===== src/rtl/rs_syndrome_serial.sv =====
// Streaming RS(N,K) syndrome calculator over GF(2^M): Horner evaluation of
// the received polynomial at alpha^(FCR+j), j = 0..TWO_T-1, one symbol per cycle.
module rs_syndrome_serial #(
  parameter int unsigned M         = 3,
  parameter int unsigned N         = 7,
  parameter int unsigned K         = 5,
  parameter int unsigned FCR       = 1,
  parameter logic [M:0]  PRIM_POLY = 4'b1011
) (
  input  logic                   clk,
  input  logic                   rst_n,
  input  logic                   clr,
  input  logic                   in_valid,
  output logic                   in_ready,
  input  logic [M-1:0]           in_sym,
  input  logic                   in_last,
  output logic                   out_valid,
  input  logic                   out_ready,
  output logic [(N-K)*M-1:0]     out_syn,
  output logic                   out_zero,
  output logic                   out_frame_err
);

  localparam int unsigned TWO_T = N - K;
  localparam int unsigned SW    = TWO_T * M;
  localparam int unsigned CW    = (N > 1) ? $clog2(N) : 1;

  // Shift-and-add GF(2^M) multiply; with one operand constant this folds
  // down to a small XOR network.
  function automatic logic [M-1:0] gf_mul(input logic [M-1:0] a, input logic [M-1:0] b);
    logic [M-1:0] p;
    logic [M-1:0] x;
    p = '0;
    x = a;
    for (int unsigned i = 0; i < M; i++) begin
      if (b[i]) p = p ^ x;
      x = x[M-1] ? ((x << 1) ^ PRIM_POLY[M-1:0]) : (x << 1);
    end
    return p;
  endfunction

  function automatic logic [SW-1:0] calc_betas();
    logic [SW-1:0]  b;
    logic [M-1:0]   p;
    b = '0;
    p = M'(1);
    for (int unsigned e = 0; e < FCR; e++) p = gf_mul(p, M'(2));
    for (int unsigned j = 0; j < TWO_T; j++) begin
      b[j*M +: M] = p;
      p = gf_mul(p, M'(2));
    end
    return b;
  endfunction

  localparam logic [SW-1:0] BETAS = calc_betas();

  logic [CW-1:0] cnt;
  logic [SW-1:0] acc;
  logic [SW-1:0] acc_next;
  logic          take;
  logic          idle;
  logic          last_pos;
  logic          frame_end;
  logic          frame_err;

  assign in_ready  = !out_valid || out_ready;
  assign take      = in_valid && in_ready;
  assign idle      = (cnt == '0);
  assign last_pos  = (cnt == CW'(N - 1));
  assign frame_end = take && !clr && (last_pos || in_last);
  assign frame_err = (in_last != last_pos);

  // First symbol of a frame overwrites the accumulators outright.
  always_comb begin
    acc_next = '0;
    for (int unsigned j = 0; j < TWO_T; j++) begin
      acc_next[j*M +: M] = (idle ? '0 : gf_mul(acc[j*M +: M], BETAS[j*M +: M])) ^ in_sym;
    end
  end

  always_ff @(posedge clk or negedge rst_n) begin
    if (!rst_n) begin
      cnt <= '0;
      acc <= '0;
    end else if (clr) begin
      cnt <= '0;
      acc <= '0;
    end else if (take) begin
      if (frame_end) begin
        cnt <= '0;
        acc <= '0;
      end else begin
        cnt <= cnt + CW'(1);
        acc <= acc_next;
      end
    end
  end

  // A completing frame reloads the result even while the previous one is
  // being accepted, which keeps back-to-back frames at full rate.
  always_ff @(posedge clk or negedge rst_n) begin
    if (!rst_n) begin
      out_valid     <= 1'b0;
      out_syn       <= '0;
      out_zero      <= 1'b0;
      out_frame_err <= 1'b0;
    end else if (frame_end) begin
      out_valid     <= 1'b1;
      out_syn       <= acc_next;
      out_zero      <= (acc_next == '0) && !frame_err;
      out_frame_err <= frame_err;
    end else if (out_ready) begin
      out_valid     <= 1'b0;
    end
  end

endmodule


===== config.mk =====
export PLATFORM = asap7
export DESIGN_NAME = rs_syndrome_serial
export DESIGN_NICKNAME = d
export VERILOG_FILES = /design/src/rtl/rs_syndrome_serial.sv
export SDC_FILE = /design/constraint.sdc
export NUM_CORES = 1
export LEC_CHECK = 0
export BUFFER_PORTS_ARGS = -buffer_cell BUFx2_ASAP7_75t_R
export CORE_UTILIZATION = 51
export CORNER = WC
export CTS_CLUSTER_DIAMETER = 20
export CTS_CLUSTER_SIZE = 8
export DETAILED_ROUTE_END_ITERATION = 12
export GPL_ROUTABILITY_DRIVEN = 1
export PLACE_DENSITY = 0.77
export SLEW_MARGIN = 5
export SYNTH_ARGS = -nofsm -noshare
export SYNTH_HDL_FRONTEND = slang
export SYNTH_SLANG_ARGS = --single-unit
export TNS_END_PERCENT = 5

===== constraint.sdc =====
# times in ps, capacitances in fF
create_clock -name clk -period 570 [get_ports clk]
set_clock_uncertainty 5 [all_clocks]
set_input_delay 28.5 -clock clk [delete_from_list [all_inputs] [get_ports clk]]
set_output_delay 28.5 -clock clk [all_outputs]
set_load 0.5 [all_outputs]

# Word level (Yosys, flattened, before mapping)
# Cells that the tools add are included.
[word_totals]
input_bits = 9
regBits = 18
[classes]
n_reduce_logical = 13
n_mux = 13
n_eq_ne = 2
add_sub_neg = 1
bitwise = 5
[ops]
columns = ["op", "count"]
rows = [
  ["6-bit 2-to-1 mux", 3],
  ["3-bit 2-to-1 mux", 5],
  ["6-bit zero test", 1],
  ["2-bit 2-to-1 mux", 3],
  ["2-bit inverter", 3],
  ["3-bit bitwise XOR", 2],
  ["1-bit logical AND", 4],
  ["2-bit nonzero test", 2],
  ["3-bit by 1-bit adder with 3-bit output (second input constant)", 1],
  ["3-bit equality test (second input constant)", 1],
  ["1-bit zero test", 3],
  ["3-bit zero test", 1],
  ["1-bit logical OR", 2],
  ["1-bit 2-to-1 mux", 2],
  ["1-bit inequality test", 1],
]

# Logic depth before layout (Yosys ltp)
# Gate-level depths: netlist of run 1.
[logic_depth]
ltp_word = 9
depth_mapped = 6
ltp_nobuf = 5

# Least setup slack after synthesis of run 1
# OpenSTA, ideal clock, no wires.
[synth_path]
kind = "reg-to-reg"
start = "register cnt[0]"
end = "register out_zero"
path_stages_with_launch = 7
path_slack_ps = 211.3
period_less_slack_ps = 358.7
required_ps = 530.8
path_buffers = 1
t_arrival_ps = 319.4
cell_sequence = "DFFASRHQNx1 -> AND3x1 -> BUFx6f -> NOR2x1 -> XNOR2x1 -> AND4x1 -> AO22x2"
[synth_via]
elab_chain_cells = 5
word_cells_on_any_way = 12
cone_classes = "2 x eq/ne; 2 x mux; 2 x bitwise; 6 x reduce/logical"
[synth_rtl]
columns = ["element", "line", "source"]
rows = [
  ["start: declaration", "57", "logic [CW-1:0] cnt;"],
  ["start signal: assignment", "93", "cnt <= cnt + CW'(1);"],
  ["3-bit zero test", "68", "assign idle = (cnt == '0);"],
  ["3-bit 2-to-1 mux", "77", "acc_next[j*M +: M] = (idle ? '0 : gf_mul(acc[j*M +: M], BETAS[j*M +: M])) ^ in_sym;"],
  ["3-bit bitwise XOR", "77", ""],
  ["6-bit zero test", "110", "out_zero <= (acc_next == '0) && !frame_err;"],
  ["1-bit logical AND", "110", ""],
  ["end signal: assignment", "110", ""],
  ["end: declaration", "20", "output logic out_zero,"],
]
# Several ways; a longest one is shown, not always the timed one.
# A chain may end at the register's enable or synchronous reset.

# Final worst setup path of run 1
# Same ends and word-level chain as after synthesis.

==> impl_metrics.csv, run 1 <==
group,metric,value,unit
outcome,status,"finished clean",
floorplan,dieWidth,7.38,um
placement,dp_slack,180,ps
floorplan,pin_count,19,
yosys,ys_warn_count,1,
yosys,synth_ff_type,"DFFASRHQNx1",
drt,drc_errors,0,
clocking,cts_inserted_buffers,3,
critical_path,path_class,"reg -> reg",
yosys,netlist_instances,99,
finish,final-seq-area,6.82,um^2
clocking,h-tree-depth,1,
sta,slew_headroom,39.9,%
drt,m4RoutedLength,21,um
drt,firstDrtPassIters,3,
grt,grt_pass1_vias,953,
floorplan,fp-row-count,19,
placement,io_buffers,18,
critical_path,critical-path-top-delay-family,"simple AND/OR/NAND/NOR gates",
sta,fin_crit,397,ps
grt,grt-ovfl-total,0,
sta,fin_crit_sh,69.6,%
yosys,synth_top_area_share,46.2,%
placement,placed_cells,167,
pwr,leakage,165,nW
pwr,powerDensity,3670,nW/um^2
placement,place_congestion,0.459,
finish,final_net_count,151,
placement,hpwlAfterDp,181,um
sta,rsz0062_at_grt,"false",
floorplan,initial_core_util,53.8,%
critical_path,worstPathMaxFanout,6,
clocking,clock_sinks,18,
floorplan,die_h,7.38,um
clocking,post-cts-setup-buffers,0,
sta,hold_viol_final,0,
drt,wl_m2,77,um
min_path,hold_path_class,"in -> async",
drt,detail-route-antenna-nets,0,
sta,max_slew.worst_pin.slew,192,ps
floorplan,dieArea,54.4,um^2
pwr,vdd_drop_max,1890,uV
sta,setup_viol,0,
job,cap_violations,0,
finish,final_common_cell,"BUFx2",
yosys,synth.ff_latch_count,18,
grt,grt_max_degree,19,
drt,via_count,945,
critical_path,crit_buf_inv,0,
finish,diodes,0,
finish,fillers,158,
grt,grt_pass1_wl,401,um
critical_path,crit_chain,"AND3x1 -> NOR2x1 -> XNOR2x1 -> AND4x1 -> AO22x2",
sta,slew_viol_final,0,
yosys,async_reset_ff_share,100,%
critical_path,crit_arrival,433,ps
clocking,cts_root_buf,"BUFx2",
clocking,cts_tree,"built",
finish,multi_input_area,6.50,um^2
finish,areaGrowthSynthToFinish,24.1,%
yosys,synthesis.area,14.8,um^2
critical_path,slowest_delay,120,ps
critical_path,crit_path_end_kind,"flop",
drt,wl_m3,119,um
finish,drive_gt1_share,35.5,%
yosys,synth_top_cell_by_area,"DFFASRHQNx1",
yosys,yosysUniqueCellTypes,24,
floorplan,core,27.4,um^2
pwr,finalPower,0.0673,mW
grt,grt_usage,6.01,%
drt,wl,232,um
drt,via_per_inst,5.28,
critical_path,worst-r2r-setup-slack,173,ps
drt,drt_iter0_markers,3,
sta,fin_setup_tns,0,ps
finish,fin_cells,179,
finish,final_cell_mix,"29 x BUFx2, 18 x DFFASRHQNx1, 18 x TIEHIx1, 17 x INVx1, 9 x OA21x2",
yosys,seq_area_frac_synth,46.2,%
clocking,clk_pin_slew,48,ps
clocking,clock_latency,67,ps
critical_path,worstPathRequired,606,ps
critical_path,crit_path_top_delay_cell,"DFFASRHQNx1",
sta,fin_ws,173,ps
yosys,synthTopCellsByArea,"DFFASRHQNx1 46%, XNOR2x1 7.1%, OA21x2 6.2%",
critical_path,worstSetupStartpointType,"flop",
drt,wire_per_inst,1.30,um
yosys,syn_avg_cell_area,0.149,um^2
sta,fmax,2520,MHz
clocking,clk_path_buf_depth,2,
final timing paths:
path | depth (start not counted) | end | startpoint
worst min register to register | 1 | out_frame_err | out_frame_err
max in group asynchronous | 3 | out_valid | rst_n
worst min-delay path | 3 | acc[5] | rst_n
worst max register to register | 5 | out_zero | cnt[0]
worst max-delay path | 5 | out_zero | cnt[0]
min in group clk | 3 | out_frame_err | in_last
area by class of cell:
type | instances | area share, %
clock buffers | 4 | 2.15
well taps | 38 | 6.05
flip-flops and latches | 18 | 37.3
inverters | 18 | 4.38
repair buffers | 26 | 10.4
tie cells | 18 | 4.30
multi-input cells | 57 | 35.5
tightest hold or removal path: cells and delay by family:
family | cells | cell delay, ps
buffers and inverters | 3 | 104
sequential cells by signal, summed over array words and instances (netlist names):
signal	cells
out_zero	1
out_valid	1
out_frame_err	1
acc	6
out_syn	6
cnt	3
logic make-up (layout without fill, tap and decap cells):
group / after synthesis / after routing / share of synthesized area (%)
compound gates: 22 / 22 / 17.7
xor+xnor: 9 / 9 / 10.4
buf+inv: 23 / 48 / 9.39
flops: 18 / 18 / 46.2
other cells: 1 / 18 / 0.296
simple gates: 26 / 26 / 16.0
per-layer routing:
layer	part of all wire [%]	vias up	GRT usage, %
M1	-	370	-
M2	33	509	12.3
M3	51	50	12.6
M4	9.1	16	2.00
M5	5.6	0	2.53
M6	0	0	0
M7	0	-	0
through the flow:
| stage | hold WS, ps | instance area, um^2 | util [%] |
|---|---|---|---|
| finish | 5.76 | 18.3 | 66.8 |
| global route | 9.43 | 18.3 | 66.8 |
| CTS | 7.05 | 18.3 | 66.8 |
| detailed placement | 47.6 | 17.3 | 63.2 |
| global placement | 46.9 | 17.3 | 63.2 |
| floorplan | -4.75 | 15.5 | - |
cells in the mapped netlist (2+ instances only):
| cell | count |
|---|---|
| NOR2x1 | 8 |
| INVx1 | 17 |
| OAI21x1 | 3 |
| AOI21x1 | 2 |
| BUFx6f | 2 |
| DFFASRHQNx1 | 18 |
| AND3x1 | 3 |
| AND2x2 | 2 |
| OR2x2 | 2 |
| OA21x2 | 9 |
| XNOR2x2 | 3 |
| BUFx3 | 2 |
| OAI22x1 | 6 |
| NAND2x1 | 7 |
| XNOR2x1 | 6 |
timing repair:
item,4_1_cts,5_1_grt
endpoints found under the hold margin,25,0
hold buffers,8,0
resized for setup,0,0
report_power, final:
part | switching (mW) | total [mW] | leakage [nW] | internal [mW]
sequential | 0.00294 | 0.0289 | 40.4 | 0.0259
clock | 0.00894 | 0.0178 | 6.13 | 0.00884
combinational | 0.0101 | 0.0206 | 119 | 0.0103
total | 0.0220 | 0.0673 | 165 | 0.0451
Note: power is estimated with default switching activity, not from simulation.
==> inputs of run 2 (changes only) <==
==> constraint.sdc (replaced) <==
# times in ps, capacitances in fF
create_clock -name clk -period 380 [get_ports clk]
set_clock_uncertainty 5 [all_clocks]
set_input_delay 19 -clock clk [delete_from_list [all_inputs] [get_ports clk]]
set_output_delay 19 -clock clk [all_outputs]
set_load 0.5 [all_outputs]
==> run 2 against run 1 <==
Sequential cell count is the same. Fmax up 12%. Routed wire length shrank 2.6%. Critical path depth stayed put. Via count rose by 2.3%. Critical endpoint unchanged. Highest routed layer unchanged.
==> impl_metrics.csv, run 2 (same netlist as run 1, synthesis figures left out) <==
group,metric,value,unit
drt,wl,226,um
placement,place_congestion,0.465,
grt,grt_max_degree,19,
clocking,clk_path_buf_depth,2,
pwr,switching_share,32.4,%
outcome,status,"finished clean",
sta,slew_headroom,46.7,%
clocking,cts_root_buf,"BUFx2",
critical_path,crit_arrival,391,ps
clocking,cts_inserted_buffers,3,
placement,hpwlAfterDp,182,um
pwr,seqPwrFrac,41.9,%
sta,hold_slack,3.28,ps
finish,final_util,68.7,%
finish,areaGrowthSynthToFinish,27.7,%
sta,fmax,2830,MHz
sta,rsz0062_at_grt,"false",
min_path,hold_path_class,"in -> reg",
critical_path,worstSetupStartpointType,"flop",
clocking,clk_pin_slew,45,ps
grt,grt_pass1_wl,403,um
floorplan,die_h,7.38,um
clocking,clock_latency,67,ps
finish,fillers,138,
finish,largestRegisters,"acc (6), out_syn (6), cnt (3)",
critical_path,crit_path_end_kind,"flop",
sta,fin_crit_sh,93.0,%
critical_path,worstPathMaxFanout,6,
floorplan,dieArea,54.4,um^2
sta,max_slew.worst_pin.slew,171,ps
drt,drt_iter0_markers,29,
sta,hold_viol_final,0,
finish,drive_gt1_share,39.2,%
critical_path,r2r-end,"out_zero",
drt,drc_errors,0,
critical_path,reg2reg_depth,5,
pwr,power_frac_comb,32.3,%
pwr,leakage,174,nW
drt,wire_per_inst,1.22,um
drt,via_count,967,
critical_path,endpoint,"out_zero",
job,cap_violations,0,
grt,grt_pass1_vias,942,
finish,final_common_cell,"BUFx2",
clocking,cts_tree,"built",
finish,diodes,0,
floorplan,initial_core_util,53.8,%
finish,final_net_count,158,
floorplan,pin_count,19,
drt,firstDrtPassIters,2,
floorplan,fp-row-count,19,
finish,final_cell_mix,"36 x BUFx2, 18 x DFFASRHQNx1, 18 x TIEHIx1, 17 x INVx1, 9 x OA21x2",
placement,io_buffers,18,
placement,dp_slack,8.98,ps
pwr,clkPwrFrac,25.8,%
floorplan,core,27.4,um^2
drt,detail-route-antenna-nets,0,
critical_path,worstPathRequired,417,ps
grt,grt_usage,6.08,%
pwr,internal_power,0.0691,mW
drt,via_per_inst,5.20,
critical_path,path_class,"reg -> reg",
sta,setup_viol,0,
sta,fin_crit,354,ps
sta,fin_setup_tns,0,ps
grt,grt-ovfl-total,0,
pwr,powerDensity,5440,nW/um^2
critical_path,worst-r2r-setup-slack,26,ps
pwr,vdd_drop_max,2790,uV
sta,fin_ws,26.5,ps
sta,slew_viol_final,0,
floorplan,dieWidth,7.38,um
clocking,h-tree-depth,1,
pwr,switchingPower,0.0332,mW
critical_path,reg2reg_from,"cnt[1]",
clocking,clock_sinks,18,
critical_path,cp-startpoint,"cnt[1]",
[run 2: changes by cell type in the layout (fill, tap and decap cells not counted), sizes merged]
cell / before / now
BUF: 30 / 37
[run 2: timing repair]
item,in CTS,in global routing
setup endpoints to repair,0,1
resized for setup,0,1
endpoints found under the hold margin,25,0
hold buffers,9,0
setup buffers,0,0
[run 2: critical path, cell delays in order (launching register included)]
cell	delay, ps
DFFASRHQNx1	105
AND3x2	73
NOR2x1	31
XNOR2x1	34
AND4x1	50
AO22x2	31
[run 2: cell type report]
| cell class | instances | area, um^2 | area share [%] |
|---|---|---|---|
| multi-input cells | 57 | 6.52 | 34.6 |
| repair buffers | 33 | 2.41 | 12.8 |
| flip-flops and latches | 18 | 6.82 | 36.2 |
| inverters | 18 | 0.802 | 4.26 |
| tie cells | 18 | 0.787 | 4.18 |
| well taps | 38 | 1.11 | 5.88 |
| clock buffers | 4 | 0.394 | 2.09 |
[run 2: per-layer routing]
metal | global-route usage [%] | part of all wire (%) | vias up | wire length [um]
M1 | - | - | 383 | -
M2 | 12.1 | 33 | 512 | 74
M3 | 12.3 | 50 | 53 | 112
M4 | 2.00 | 10 | 19 | 23
M5 | 3.43 | 7.1 | 0 | 16
M6 | 0 | 0 | 0 | 0
M7 | 0 | 0 | - | 0
[run 2: through the flow]
step / instances / cell area (um^2) / power [mW]
6_report: 186 / 18.8 / 0.102
5_1_grt: 186 / 18.8 / 0.107
4_1_cts: 186 / 18.8 / 0.103
3_5_place_dp: 173 / 17.8 / 0.0757
3_3_place_gp: 173 / 17.8 / 0.0751
2_1_floorplan: 116 / 15.5 / 0.0686
[run 2: power by group through the flow]
stage / clock [mW] / combinational (mW) / sequential (mW)
2_1_floorplan: 0 / 0.0248 / 0.0438
3_3_place_gp: 0 / 0.0313 / 0.0438
3_5_place_dp: 0 / 0.0317 / 0.0440
4_1_cts: 0.0271 / 0.0331 / 0.0430
5_1_grt: 0.0286 / 0.0349 / 0.0432
6_report: 0.0265 / 0.0331 / 0.0429
[run 2: worst min path at each step]
stage | from | to | slack (ps) | cells after the start
global route | out_ready | out_valid | 5 | 4
floorplan | rst_n | acc[0] | -14 | 0
CTS | in_last | out_frame_err | 2 | 3
detailed placement | rst_n | acc[4] | 37 | 1
global placement | rst_n | acc[4] | 37 | 1
finish | in_last | out_frame_err | 3 | 3
